--- config.mk ---
export PLATFORM = asap7
export DESIGN_NAME = bin_to_bcd_seq_flat
export DESIGN_NICKNAME = d
export VERILOG_FILES = /design/src/rtl/bcd_pkg.sv /design/src/rtl/bin_to_bcd_seq_if.sv /design/src/rtl/bcd_add3.sv /design/src/rtl/bin_to_bcd_seq.sv /design/src/flat_wrapper.sv
export SDC_FILE = /design/constraint.sdc
export NUM_CORES = 1
export LEC_CHECK = 0
export CORE_MARGIN = 1.5
export CORE_UTILIZATION = 44
export CORNER = WC
export CTS_CLUSTER_DIAMETER = 50
export DETAILED_ROUTE_END_ITERATION = 7
export DONT_BUFFER_PORTS = 1
export PLACE_DENSITY = 0.6
export SLEW_MARGIN = 20
export SYNTH_ARGS = -nofsm -noshare
export SYNTH_HDL_FRONTEND = slang
export SYNTH_SLANG_ARGS = --single-unit
--- constraint.sdc ---
# times in ps, capacitances in fF
create_clock -name clk -period 410 [get_ports clk]
set_input_delay 61.5 -clock clk [delete_from_list [all_inputs] [get_ports clk]]
set_output_delay 61.5 -clock clk [all_outputs]
set_load 5 [all_outputs]
--- src/rtl/bcd_pkg.sv ---
// Shared definitions for the sequential binary-to-BCD converter:
// FSM state encoding, reserved display codes and a power-of-ten helper.
package bcd_pkg;

  typedef enum logic [1:0] {
    ST_IDLE,
    ST_SHIFT,
    ST_DONE
  } state_e;

  localparam int unsigned BCD_DIGIT_W = 4;
  localparam logic [3:0]  BCD_DASH    = 4'hF;
  localparam logic [3:0]  BCD_BLANK   = 4'hE;

  function automatic int unsigned pow10(input int unsigned n);
    int unsigned r;
    r = 1;
    for (int unsigned i = 0; i < n; i++) r = r * 10;
    return r;
  endfunction

endpackage

--- src/rtl/bin_to_bcd_seq_if.sv ---
// Request/result bundle for bin_to_bcd_seq: start/bin in, busy/done/ovf/bcd out.
interface bin_to_bcd_seq_if #(
  parameter int unsigned BIN_W  = 5,
  parameter int unsigned DIGITS = 2
);
  logic                  start;
  logic [BIN_W-1:0]      bin;
  logic                  busy;
  logic                  done;
  logic                  ovf;
  logic [4*DIGITS-1:0]   bcd;

  modport master (output start, bin, input busy, done, ovf, bcd);
  modport slave  (input start, bin, output busy, done, ovf, bcd);
endinterface

--- src/rtl/bcd_add3.sv ---
// Double-dabble correction cell: a BCD digit of 5 or more gets +3 before the shift.
module bcd_add3
  import bcd_pkg::*;
(
  input  logic [BCD_DIGIT_W-1:0] din,
  output logic [BCD_DIGIT_W-1:0] dout
);
  assign dout = (din >= 4'd5) ? din + 4'd3 : din;
endmodule

--- src/rtl/bin_to_bcd_seq.sv ---
// Sequential shift-add-3 binary-to-BCD converter, one bit per clock.
// Optional build macro LEADING_ZERO_BLANK_EN blanks leading zero digits (code 4'hE).
module bin_to_bcd_seq
  import bcd_pkg::*;
#(
  parameter int unsigned BIN_W  = 5,
  parameter int unsigned DIGITS = 2
) (
  input logic            clk,
  input logic            rst_n,
  bin_to_bcd_seq_if.slave io
);
  localparam int unsigned     BCD_W    = BCD_DIGIT_W * DIGITS;
  localparam int unsigned     CNT_W    = $clog2(BIN_W + 1);
  localparam int unsigned     MAX_VAL  = pow10(DIGITS) - 1;
  localparam logic [CNT_W-1:0] LAST_CNT = CNT_W'(BIN_W - 1);

  state_e             state_q, state_d;
  logic [BIN_W-1:0]   shreg_q, shreg_d;
  logic [BCD_W-1:0]   scratch_q, scratch_d;
  logic [CNT_W-1:0]   cnt_q, cnt_d;
  logic               ovf_next_q, ovf_next_d;
  logic               ovf_q, ovf_d;
  logic [BCD_W-1:0]   bcd_q, bcd_d;
  logic [BCD_W-1:0]   adj;
  logic [BCD_W-1:0]   shifted;
  logic [BCD_W-1:0]   result;

  for (genvar g = 0; g < DIGITS; g++) begin : g_add3
    bcd_add3 u_add3 (
      .din  (scratch_q[g*BCD_DIGIT_W +: BCD_DIGIT_W]),
      .dout (adj[g*BCD_DIGIT_W +: BCD_DIGIT_W])
    );
  end

  assign shifted = (adj << 1) | BCD_W'(shreg_q[BIN_W-1]);

  // Final digits as they will be presented: dash fill wins over blanking.
  always_comb begin
`ifdef LEADING_ZERO_BLANK_EN
    logic lead;
    lead   = 1'b1;
    result = shifted;
    for (int unsigned k = 0; k < DIGITS - 1; k++) begin
      if (lead && (result[(DIGITS-1-k)*BCD_DIGIT_W +: BCD_DIGIT_W] == '0))
        result[(DIGITS-1-k)*BCD_DIGIT_W +: BCD_DIGIT_W] = BCD_BLANK;
      else
        lead = 1'b0;
    end
`else
    result = shifted;
`endif
    if (ovf_next_q) result = {DIGITS{BCD_DASH}};
  end

  // bcd/ovf are loaded on the edge entering DONE so they are valid alongside done.
  always_comb begin
    state_d    = state_q;
    shreg_d    = shreg_q;
    scratch_d  = scratch_q;
    cnt_d      = cnt_q;
    ovf_next_d = ovf_next_q;
    ovf_d      = ovf_q;
    bcd_d      = bcd_q;
    case (state_q)
      ST_IDLE: begin
        if (io.start) begin
          state_d    = ST_SHIFT;
          shreg_d    = io.bin;
          scratch_d  = '0;
          cnt_d      = '0;
          ovf_next_d = (32'(io.bin) > MAX_VAL);
        end
      end
      ST_SHIFT: begin
        shreg_d   = shreg_q << 1;
        scratch_d = shifted;
        cnt_d     = cnt_q + 1'b1;
        if (cnt_q == LAST_CNT) begin
          state_d = ST_DONE;
          bcd_d   = result;
          ovf_d   = ovf_next_q;
        end
      end
      ST_DONE: state_d = ST_IDLE;
      default: state_d = ST_IDLE;
    endcase
  end

  always_ff @(posedge clk or negedge rst_n) begin
    if (!rst_n) begin
      state_q    <= ST_IDLE;
      shreg_q    <= '0;
      scratch_q  <= '0;
      cnt_q      <= '0;
      ovf_next_q <= 1'b0;
      ovf_q      <= 1'b0;
      bcd_q      <= '0;
    end else begin
      state_q    <= state_d;
      shreg_q    <= shreg_d;
      scratch_q  <= scratch_d;
      cnt_q      <= cnt_d;
      ovf_next_q <= ovf_next_d;
      ovf_q      <= ovf_d;
      bcd_q      <= bcd_d;
    end
  end

  assign io.busy = (state_q != ST_IDLE);
  assign io.done = (state_q == ST_DONE);
  assign io.ovf  = ovf_q;
  assign io.bcd  = bcd_q;

endmodule

--- src/flat_wrapper.sv ---
// flat-port wrapper written by rule: the top's interface ports become plain ports
module bin_to_bcd_seq_flat import bcd_pkg::*;
#(
  parameter int unsigned BIN_W  = 5,
  parameter int unsigned DIGITS = 2
)
  (clk, rst_n, io_start, io_bin, io_busy, io_done, io_ovf, io_bcd);
  bin_to_bcd_seq_if #(.BIN_W(BIN_W), .DIGITS(DIGITS)) io_i ();
  input logic clk;
  input logic rst_n;
  input wire logic [$bits(io_i.start)-1:0] io_start;
  input wire logic [$bits(io_i.bin)-1:0] io_bin;
  output wire logic [$bits(io_i.busy)-1:0] io_busy;
  output wire logic [$bits(io_i.done)-1:0] io_done;
  output wire logic [$bits(io_i.ovf)-1:0] io_ovf;
  output wire logic [$bits(io_i.bcd)-1:0] io_bcd;
  assign io_i.start = io_start;
  assign io_i.bin = io_bin;
  assign io_busy = io_i.busy;
  assign io_done = io_i.done;
  assign io_ovf = io_i.ovf;
  assign io_bcd = io_i.bcd;
  bin_to_bcd_seq #(.BIN_W(BIN_W), .DIGITS(DIGITS)) u_core (.clk(clk), .rst_n(rst_n), .io(io_i));
endmodule
Word-level counts from Yosys, hierarchy flattened
Index checks and enable logic that the tools add are counted.
{"block": "totals", "ff_bits": 26, "latchBits": 0, "ramBits": 0, "romBits": 0, "out_inout_bits": 11, "elab_cells": 33, "n_memories": 0}
{"block": "classes", "addsub": 3, "mul": 0, "div_mod_pow": 0, "order_cmp": 2, "n_eq_ne": 5, "shift": 0, "muxes": 11, "bitwise": 1, "reduce_logical": 6}
{"op": "one-hot mux 8 bit (2 select lines)", "count": 1}
{"op": "one-hot mux 5 bit (2 select lines)", "count": 1}
{"op": "greater-or-equal comparator 4 x 3 -> 1 bit, second input constant", "count": 2}
{"op": "two-way mux 8 bit", "count": 1}
{"op": "OR 8 x 1 -> 8 bit", "count": 1}
{"op": "two-way mux 3 bit", "count": 2}
{"op": "one-hot mux 3 bit (2 select lines)", "count": 1}
{"op": "AND reduction 2 bit", "count": 3}
{"op": "two-way mux 5 bit", "count": 1}
{"op": "adder 4 x 2 -> 4 bit, second input constant", "count": 1}
{"op": "two-way mux 2 bit", "count": 2}
{"op": "two-way mux 4 bit", "count": 1}
{"op": "one-hot mux 2 bit (2 select lines)", "count": 1}
{"op": "nonzero test 2 bit", "count": 2}
{"op": "adder 3 x 1 -> 3 bit, second input constant", "count": 1}
{"op": "adder 3 x 2 -> 3 bit, second input constant", "count": 1}
{"op": "== test 3 bit, second input constant", "count": 1}
{"op": "== test 2 x 1 -> 1 bit, second input constant", "count": 1}
{"op": "== test 2 bit, second input constant", "count": 1}
{"op": "zero test 2 bit", "count": 1}
{"op": "!= test 2 x 1 -> 1 bit, second input constant", "count": 1}
{"op": "!= test 2 bit, second input constant", "count": 1}

Logic depth before layout (Yosys ltp)
Gate-level depths: netlist of the first run.
{"block": "logic_depth", "ltp_word": 4, "depth_mapped": 6, "ltp_nobuf": 5}

Cells and area by module
From an unflattened synthesis of the first run, not the netlist that was laid out.
{"block": "unflattened", "hier_cells": 155, "hier_area_um2": 20.718}
{"mod": "bin_to_bcd_seq", "n_inst": 1, "cells_each": 129, "area_each_um2": 18.152, "seq_area_each_um2": 9.856}
{"mod": "bcd_add3", "n_inst": 2, "cells_each": 13, "area_each_um2": 1.283, "seq_area_each_um2": 0.000}

Least setup slack after synthesis of the first run
OpenSTA, ideal clock, no wires.
{"block": "synth_path", "kind": "register -> register", "startpoint": "reg u_core.state_q[0]", "endpoint": "reg u_core.bcd_q[4] (netlist: u_core.io.bcd[4])", "arrival_time_ps": 306.2, "required_ps": 375.7, "slack_ps": 69.5, "path_stages_with_launch": 6, "n_path_buf": 1, "period_less_slack_ps": 340.5, "cell_sequence": "DFFASRHQNx1 BUFx3 OR4x2 INVx8 AND2x4 AO21x2"}
{"block": "synth_via", "elab_chain_len": 2}
{"item": "start: declaration", "line": "bin_to_bcd_seq.sv:18", "text": "state_e state_q, state_d;"}
{"item": "start signal: assignment", "line": "bin_to_bcd_seq.sv:100", "text": "state_q <= state_d;"}
{"item": "== test 2 x 1 -> 1 bit", "line": "bin_to_bcd_seq.sv:65", "text": "case (state_q)"}
{"item": "AND reduction 2 bit (no line)"}
{"item": "end signal: assignment", "line": "bin_to_bcd_seq.sv:98", "text": "bcd_q <= '0;"}
{"item": "end signal: assignment", "line": "bin_to_bcd_seq.sv:106", "text": "bcd_q <= bcd_d;"}
{"item": "end: declaration", "line": "bin_to_bcd_seq.sv:24", "text": "logic [BCD_W-1:0] bcd_q, bcd_d;"}
No other way between the ends.
A chain may end at the register's enable or synchronous reset.

Final worst setup path of the first run
{"block": "layout_path", "startpoint": "reg u_core.state_q[0]", "endpoint": "out io_done"}
{"block": "layout_via", "elab_chain_len": 1}
{"item": "== test 2 bit", "line": "bin_to_bcd_seq.sv:111", "text": "assign io.done = (state_q == ST_DONE);"}
{"item": "end: declaration", "line": "flat_wrapper.sv:14", "text": "output wire logic [$bits(io_i.done)-1:0] io_done;"}
No other way between the ends.

==> results by group, run 1 <==
Yosys
  – Syn avg cell area: 0.151 um2
  – Synth Instances: 131
  – Post-synth top flop: DFFASRHQNx1
  – Sequential share of the synthesized area: 49.9%
  – Ys async rst share: 100%
  – #FFs+latches synth: 26
  – Synth unique cells: 29
  – Mapped Area: 19.8 um2
  – Warnings, synthesis: 1

STA
  – Fmax achieved: 2.59 GHz
  – Setup TNS: 0 ps
  – Final worst-path cycle share: 94.3%
  – Max-slew violation count: 0
  – Tmin final: 387 ps
  – Slew headroom: 43.4%
  – Clock Skew: 9.59 ps
  – Final Hold Vio Count: 0
  – Worst-margin pin slew: 181 ps
  – Unrepaired setup endpoints after global routing: no
  – Setup-failing EPs final: 0

Floorplan
  – DIE AREA: 94.1 um2
  – Site Rows: 24
  – Die Span X: 9.70 um
  – Die H: 9.70 um
  – I/O pin cnt: 19
  – Starting Density: 45.9%
  – Area of the core: 43.0 um2

Global route
  – Grt ovf: 0
  – Largest net degree at the start of global routing: 27
  – First-pass GRT wire length: 572 um
  – Total Routing Usage GR: 4.58%
  – Vias in the first global route: 1150

Worst setup path
  – CP Launch Type: flop
  – RR Startpoint: u_core.cnt_q[0]
  – Crit Path Class: flop to primary output
  – Setup crit end kind: primary output
  – WP data arrival: 325 ps
  – Reg-to-reg slack, setup: 32 ps
  – Cells on worst reg2reg path: 5
  – RR Endpoint: u_core.io.bcd[4]
  – Top fanout value on the critical path: 6
  – WP data required: 349 ps

Detailed routing
  – Via count: 1327
  – Routed wire length: 344 um
  – Avg Vias per Cell: 6.29
  – Post-route ant nets: 0
  – Initial drt markers: 50
  – First-pass DRT Iterations: 2
  – M4 routed WL: 20 um
  – Drt drc: 0
  – Wire length on M2: 132 um
  – M3 wire len: 175 um
  – WL/cell: 1.63 um

Clocking
  – Number of cells upsized or downsized after cts: 0
  – Clock transition at the registers of the reported paths: 70 ps
  – Clock Tree Root: BUFx2
  – Clock latency on the worst-skew pair: 76 ps
  – CTS buffer count: 3
  – Clock Path Buffers: 2
  – # clock sinks: 26
  – H-tree Lvls: 1
  – CTS tree: built

Pwr
  – VDD IR-drop max: 0.00272 V
  – Power density over the cells: 13500 nW/um2
  – P_leak: 0.193 uW
  – Pwr Total: 308 uW

Cells and area
  – Final-stage net count: 172
  – Fillers: 237
  – Layout Area Growth over Synthesis: 15.2%
  – Antenna diode count: 0
  – Share of post-route cells with drive strength above 1: 24.5%

Place
  – Gpl congestion: 0.509
  – Post-DP HPWL: 256 um
  – Input/output buffers: 0

Run
  – Max Cap Viol: 0

Run status
  – Status: finished, final reports clean

Hold path
  – Hold Path Class: input port to asynchronous set/reset pin
-- layout make-up --
type	count	area, um2	area share (%)
flip-flops and latches	26	9.86	43.3
clock buffers	4	0.394	1.73
multi-input cells	78	8.35	36.7
inverters	19	0.933	4.10
tie cells	27	1.18	5.19
repair buffers	9	0.656	2.88
well taps	48	1.40	6.15
-- synth_stat cells, types with 2 or more instances --
cell / count / area, um2
OA211x2: 5 / 0.583
NAND2x1: 8 / 0.700
OR2x2: 2 / 0.175
BUFx3: 2 / 0.175
AND2x2: 6 / 0.525
INVx1: 18 / 0.787
OAI21x1: 8 / 0.933
AO21x1: 12 / 1.05
BUFx2: 3 / 0.219
OR3x1: 2 / 0.175
OA21x2: 8 / 0.816
NOR2x1: 2 / 0.175
AOI21x1: 8 / 0.933
DFFASRHQNx1: 26 / 9.86
OAI22x1: 7 / 1.02
-- placed cells by master, fill, tap and decap left out --
master	n
NAND3x1	1
AO32x1	1
OR4x2	1
TIEHIx1	26
AND3x1	1
OAI22x1	7
AO21x2	1
XNOR2x2	1
NAND2x2	1
INVx1	18
OR3x1	2
INVx8	1
AOI21x1	8
BUFx2	12
BUFx8	1
OR4x1	1
TIELOx1	1
OAI21x1	8
AND2x2	6
DFFASRHQNx1	26
AO22x1	1
AO21x1	12
OR2x2	2
AND2x4	1
OA211x2	5
OA21x2	8
NAND2x1	8
NOR2x1	2
-- state kept, by name, summed over array words and instances, names as in the netlist --
signal / flops
u_core.state_q: 2
u_core.shreg_q: 5
u_core.cnt_q: 3
u_core.scratch_q: 8
u_core.io.bcd: 8
-- routing by layer --
metal	global-route usage [%]	vias to the layer above	part of all wire [%]
M1	-	476	-
M5	2.00	0	4.4
M3	8.81	67	51
M2	10.6	765	38
M4	0.964	19	5.8
M6	0	0	0
M7	0	-	0
-- repair_timing --
action / CTS / global route
hold buffers: 5 / 0
setup buffers: 1 / 0
hold endpoints to repair: 30 / 0
endpoints found under the setup margin: 1 / 0
-- cell families after synthesis --
family / synth area share, %
AOI/OAI and AO/OA: 28.8
xor gates and xnor gates: 0.811
buffers and inverters: 7.45
DFF: 49.9
other: 0.442
and+or+nand+nor: 12.7
-- worst max path at each step --
stage               depth (start not counted)         startpoint           endpoint
floorplan                                   5  u_core.state_q[0]   u_core.io.bcd[4]
global placement                            4  u_core.state_q[0]  u_core.shreg_q[2]
detailed placement                          4  u_core.state_q[0]  u_core.shreg_q[1]
CTS                                         2  u_core.state_q[0]            io_done
global route                                2  u_core.state_q[0]            io_done
finish                                      2  u_core.state_q[0]            io_done
-- per-stage QoR --
step	utilization, %	cell area [um2]	std cells	setup WS [ps]	hold WS [ps]
finish	52.9	22.8	211	23.2	4.29
global route	52.9	22.8	211	12.5	5.65
CTS	52.9	22.8	211	23.1	6.20
detailed placement	51.0	21.9	201	39.1	34.2
global placement	51.0	21.9	201	45.6	34.2
floorplan	-	20.9	156	69.5	33.3
-- critical path, stage by stage (launching register included) --
cell and delay [ps]:
DFFASRHQNx1 133, BUFx2 62, AND2x2 53
-- report_power, final --
group / switching (uW) / total (uW) / internal, uW
Combinational: 89.0 / 157 / 68.3
Clock: 17.3 / 29.7 / 12.4
Sequential: 27.6 / 121 / 93.5
Note: power is estimated with default switching activity, not from simulation.
==> run 2, diff against run 1 <==
--- a/config.mk
+++ b/config.mk
@@ -11,8 +11,9 @@
 export CTS_CLUSTER_DIAMETER = 50
 export DETAILED_ROUTE_END_ITERATION = 7
 export DONT_BUFFER_PORTS = 1
+export HOLD_SLACK_MARGIN = 15.0
 export PLACE_DENSITY = 0.6
-export SLEW_MARGIN = 20
+export SLEW_MARGIN = 5
 export SYNTH_ARGS = -nofsm -noshare
 export SYNTH_HDL_FRONTEND = slang
 export SYNTH_SLANG_ARGS = --single-unit
==> constraint.sdc (replaced) <==
# times in ps, capacitances in fF
create_clock -name clk -period 410 [get_ports clk]
set_input_delay 61.5 -clock clk [delete_from_list [all_inputs] [get_ports clk]]
set_output_delay 61.5 -clock clk [all_outputs]
set_load 10 [all_outputs]
==> results by group, run 2 (synthesis gave the netlist of run 1 again) <==
Run status
  – Status: finished, final reports clean

Place
  – Setup WS pre-CTS: 47.8 ps (+8.72 ps)
  – Gpl congestion: 0.501 (-1.6%)
  – Post-DP HPWL: 262 um (+2.2%)
  – Input/output buffers: 0 (unchanged)

Pwr
  – VDD IR-drop max: 0.00230 V (-15%)
  – P_leak: 0.206 uW (+6.8%)
  – Power density over the cells: 14500 nW/um2 (+6.9%)

Worst setup path
  – Buffers & Inverters on Critical Path: 2 (+1)
  – WP data required: 349 ps (about the same)
  – Setup crit end kind: primary output
  – Crit Path Class: flop to primary output
  – Top Family by Delay on Critical Path: flip-flops
  – Crit-path cells: BUFx6f -> INVx2 -> AND2x2
  – Top fanout value on the critical path: 7 (+1)
  – WP data arrival: 319 ps (-7 ps)
  – CP Launch Type: flop
  – Crit-path slowest cell: DFFASRHQNx1
  – Slowest stage delay, CP: 106 ps (-27 ps)

Detailed routing
  – WL/cell: 1.56 um (-4.1%)
  – Via count: 1299 (-2.1%)
  – Drt drc: 0 (unchanged)
  – Initial drt markers: 13 (-74%)
  – First-pass DRT Iterations: 2 (unchanged)
  – Post-route ant nets: 0 (unchanged)
  – Routed wire length: 344 um (unchanged)
  – Avg Vias per Cell: 5.90 (-6.1%)

STA
  – Fmax achieved: 2.63 GHz (+1.8%)
  – Setup WS post-layout: 29.8 ps (+6.67 ps)
  – Setup TNS: 0 ps (unchanged)
  – Unrepaired setup endpoints after global routing: no
  – Tmin final: 380 ps (-6.67 ps)
  – Worst-margin pin slew: 175 ps (-6.06 ps)
  – Clock Skew: 8.40 ps (-1.19 ps)
  – Final Hold Vio Count: 0 (unchanged)
  – Max-slew violation count: 0 (unchanged)
  – Final worst-path cycle share: 92.7% (-1.6 points)
  – Slew headroom: 45.2% (+1.9 points)
  – Worst hold slack: 19.6 ps (+15.3 ps)
  – Setup-failing EPs final: 0 (unchanged)

Floorplan
  – Die H: 9.70 um (unchanged)
  – DIE AREA: 94.1 um2 (unchanged)
  – Area of the core: 43.0 um2 (unchanged)
  – Die Span X: 9.70 um (unchanged)
  – Starting Density: 45.9% (unchanged)
  – Site Rows: 24 (unchanged)
  – I/O pin cnt: 19 (unchanged)

Global route
  – Grt ovf: 0 (unchanged)
  – First-pass GRT wire length: 562 um (-1.7%)
  – Largest net degree at the start of global routing: 27 (unchanged)
  – Vias in the first global route: 1193 (+3.7%)
  – Total Routing Usage GR: 4.53% (-0.059 points)

Clocking
  – CTS buffer count: 3 (unchanged)
  – H-tree Lvls: 1 (unchanged)
  – Clock Path Buffers: 2 (unchanged)
  – Clock Tree Root: BUFx2
  – Clock latency on the worst-skew pair: 74 ps (-2 ps)
  – # clock sinks: 26 (unchanged)
  – CTS tree: built
  – Clock transition at the registers of the reported paths: 65 ps (-5 ps)

Cells and area
  – Antenna diode count: 0 (unchanged)
  – Final-stage net count: 181 (+5.2%)
  – Final core occ: 54.6% (+1.7 points)
  – Fillers: 223 (-5.9%)
  – Commonest cells after routing, fill and taps aside: DFFASRHQNx1 (26), TIEHIx1 (26), BUFx2 (20)
  – Share of post-route cells with drive strength above 1: 29.1% (+4.5 points)
  – Layout Area Growth over Synthesis: 19.0%

Run
  – Max Cap Viol: 0 (unchanged)

Hold path
  – Hold Path Class: input port to flop
run 2: cell count changes in the layout (fill, tap and decap cells not counted):
| cell | delta |
|---|---|
| BUFx6f | +1 |
| INVx1 | -1 |
| BUFx2 | +8 |
| INVx2 | +1 |
run 2: worst paths after layout:
| check | endpoint | cells after the start | start | slack (ps) |
|---|---|---|---|---|
| min reg2reg | u_core.io.bcd[1] | 1 | u_core.io.bcd[1] | 82 |
| min in group asynchronous | u_core.cnt_q[1] | 2 | rst_n | 29 |
| max | io_done | 3 | u_core.state_q[1] | 30 |
| max reg2reg | u_core.shreg_q[1] | 6 | u_core.state_q[1] | 33 |
| min | u_core.cnt_q[2] | 2 | io_start | 20 |
| max in group asynchronous | u_core.scratch_q[2] | 2 | rst_n | 335 |
run 2: final cells by class:
class                   instances  area (um2)  share of cell area [%]
clock buffers                   4       0.394                    1.67
well taps                      48        1.40                    5.95
multi-input cells              78        8.35                    35.5
inverters                      19       0.948                    4.03
tie cells                      27        1.18                    5.02
repair buffers                 18        1.39                    5.89
flip-flops and latches         26        9.86                    41.9
run 2: timing repair:
item	CTS	global route
endpoints found under the setup margin	1	1
setup buffers	0	1
hold endpoints to repair	30	0
hold buffers	10	0
gates resized for setup	1	0
gates cloned	0	0
pin swaps	0	0
run 2: worst register-to-register path: cells and delay by family, from the launching register on:
kind	cells	stage delay, ps
AOI/OAI and AO/OA	3	144
buffers and inverters	3	110
DFF	1	106
run 2: where the power goes:
group	leakage [uW]	total, uW	switching [uW]	internal, uW
clock network	0.00613	28.8	16.4	12.3
logic	0.141	193	114	78.5
registers	0.0591	119	25.0	93.5
run 2: metal layers:
layer  routed length [um]  GRT usage [%]  part of all wire [%]
M3                    171           9.07                    50
M7                      0              0                     0
M2                    125           9.72                    36
M6                      0              0                     0
M5                     17           2.04                   4.9
M4                     29           1.17                   8.4
run 2: per-stage QoR:
stage | area [um2] | total power, uW | instances
finish | 23.5 | 340 | 220
global route | 23.5 | 354 | 220
CTS | 23.4 | 341 | 219
detailed placement | 22.2 | 303 | 205
global placement | 22.2 | 300 | 205
floorplan | 20.9 | 286 | 156
==> run 3, diff against run 2 <==
--- a/config.mk
+++ b/config.mk
@@ -5,6 +5,7 @@
 export SDC_FILE = /design/constraint.sdc
 export NUM_CORES = 1
 export LEC_CHECK = 0
+export CORE_ASPECT_RATIO = 0.6
 export CORE_MARGIN = 1.5
 export CORE_UTILIZATION = 44
 export CORNER = WC
==> results by group, run 3 (synthesis gave the netlist of run 1 again) <==
Floorplan
  – I/O pin cnt: 19 (unchanged)
  – Area of the core: 42.0 um2 (-2.4%)
  – Site Rows: 18 (-25%)
  – Die H: 8.19 um (-16%)
  – Starting Density: 47.1% (+1.1 points)
  – DIE AREA: 95.5 um2 (+1.4%)
  – Die Span X: 11.7 um (+20%)

Clocking
  – Clock transition at the registers of the reported paths: 68 ps (+3 ps)
  – Clock Path Buffers: 2 (unchanged)
  – CTS buffer count: 3 (unchanged)
  – Clock latency on the worst-skew pair: 75 ps (+2 ps)
  – H-tree Lvls: 1 (unchanged)
  – # clock sinks: 26 (unchanged)
  – CTS tree: built
  – Clock Tree Root: BUFx2

Place
  – Placed Instances: 192 (-6.3%)
  – Post-DP HPWL: 274 um (+4.7%)
  – Gpl congestion: 0.527 (+5.1%)
  – Input/output buffers: 0 (unchanged)

Global route
  – Largest net degree at the start of global routing: 27 (unchanged)
  – Grt ovf: 0 (unchanged)
  – Vias in the first global route: 1249 (+4.7%)
  – Total Routing Usage GR: 4.94% (+0.42 points)
  – First-pass GRT wire length: 615 um (+9.4%)

STA
  – Final worst-path cycle share: 95.9% (+3.2 points)
  – Setup TNS: 0 ps (unchanged)
  – Worst-margin pin slew: 182 ps (+6.44 ps)
  – Setup-failing EPs final: 0 (unchanged)
  – Max-slew violation count: 0 (unchanged)
  – Slew headroom: 43.2% (-2.0 points)
  – Clock Skew: 8.18 ps (-0.228 ps)
  – Fmax achieved: 2.54 GHz (-3.3%)
  – Unrepaired setup endpoints after global routing: no
  – Tmin final: 393 ps (+13.1 ps)
  – Final Hold Vio Count: 0 (unchanged)

Pwr
  – Reg power frac: 35.6% (+0.7 points)
  – P_leak: 0.204 uW (-0.87%)
  – Power density over the cells: 14700 nW/um2 (+1.8%)
  – P_sw: 158 uW (+1.6%)
  – Clock share of power: 8.7% (+0.2 points)
  – Combinational share of power: 55.7% (-1.0 points)
  – Int Pwr: 183 uW (-0.83%)
  – Sw Ratio: 46.3% (+0.59 points)
  – VDD IR-drop max: 0.00360 V (+57%)

Detailed routing
  – Initial drt markers: 28 (+15)
  – WL/cell: 1.76 um (+13%)
  – Post-route ant nets: 0 (unchanged)
  – First-pass DRT Iterations: 2 (unchanged)
  – Avg Vias per Cell: 6.39 (+8.3%)
  – Routed wire length: 368 um (+7.0%)
  – M4 routed WL: 29 um (unchanged)
  – M3 wire len: 176 um (+2.9%)
  – Via count: 1336 (+2.8%)
  – Drt drc: 0 (unchanged)
  – Wire length on M2: 151 um (+21%)

Worst setup path
  – Top fanout value on the critical path: 11 (+4)
  – CP Launch Type: flop
  – Setup crit end kind: flop
  – Crit Path Class: flop to flop
  – Cells on worst reg2reg path: 5 (-1)
  – WP data arrival: 445 ps (+126 ps)
  – WP data required: 462 ps (+113 ps)

Cells and area
  – Antenna diode count: 0 (unchanged)
  – Share of post-route cells with drive strength above 1: 29.5% (+0.41 points)
  – Final core occ: 55.2% (+0.53 points)
  – Final cell count without fillers: 209 (-5.0%)
  – Layout Area Growth over Synthesis: 17.2%
  – Final-stage net count: 182 (+0.55%)
  – Commonest cells after routing, fill and taps aside: DFFASRHQNx1 (26), TIEHIx1 (26), BUFx2 (22)

Run status
  – Status: finished, final reports clean

Hold path
  – Worst hold stages: 2 (unchanged)
  – Hold Path Class: input port to flop

Run
  – Max Cap Viol: 0 (unchanged)
## run 3: stage by stage
stage	hold WS [ps]	power [uW]	cell area (um2)	setup WS, ps
5_1_grt	16.4	355	23.2	1.67
3_3_place_gp	34.0	300	21.8	47.8
3_5_place_dp	34.1	302	21.8	47.7
6_report	20.9	341	23.2	16.7
2_1_floorplan	33.3	286	20.9	68.8
4_1_cts	17.0	342	23.1	17.4
## run 3: critical path: stages (launching register included)
cell	delay, ps
DFFASRHQNx1	123
INVx1	55
NAND2x1	68
OA211x2	74
AOI21x1	19
BUFx2	31
## run 3: area by class of cell
cell class / count / area [um2]
inverters: 19 / 0.948
fillers: 224 / 18.8
repair buffers: 19 / 1.39
multi-input cells: 78 / 8.35
well taps: 36 / 1.05
tie cells: 27 / 1.18
flip-flops and latches: 26 / 9.86
clock buffers: 4 / 0.394
## run 3: repair_timing
action	CTS	global route
resized for setup	1	0
hold buffers	11	1
setup buffers	1	0
endpoints found under the setup margin	2	0
endpoints found under the hold margin	31	3
## run 3: power by group through the flow
stage | sequential [uW] | clock [uW] | combinational, uW
floorplan | 118 | 0 | 168
global placement | 123 | 0 | 177
global route | 124 | 32.6 | 199
CTS | 121 | 30.5 | 190
detailed placement | 123 | 0 | 179
finish | 121 | 29.8 | 190
## run 3: path summary, 6_finish.rpt
path / startpoint / end / slack, ps
setup reg to reg: u_core.state_q[0] / u_core.shreg_q[1] / 17
max in group asynchronous: rst_n / u_core.cnt_q[0] / 335
setup / recovery: u_core.state_q[0] / u_core.shreg_q[1] / 17
hold reg to reg: u_core.io.bcd[3] / u_core.io.bcd[3] / 81
min in group asynchronous: rst_n / u_core.io.bcd[3] / 26
hold / removal: io_start / u_core.scratch_q[4] / 21
## run 3: routing by layer
layer | up-vias | share of wire, % | GRT usage [%]
M7 | - | 0 | 0
M6 | 0 | 0 | 0
M1 | 496 | - | -
M2 | 749 | 41 | 11.5
M3 | 76 | 48 | 9.37
M4 | 15 | 7.9 | 2.20
M5 | 0 | 3.0 | 1.06
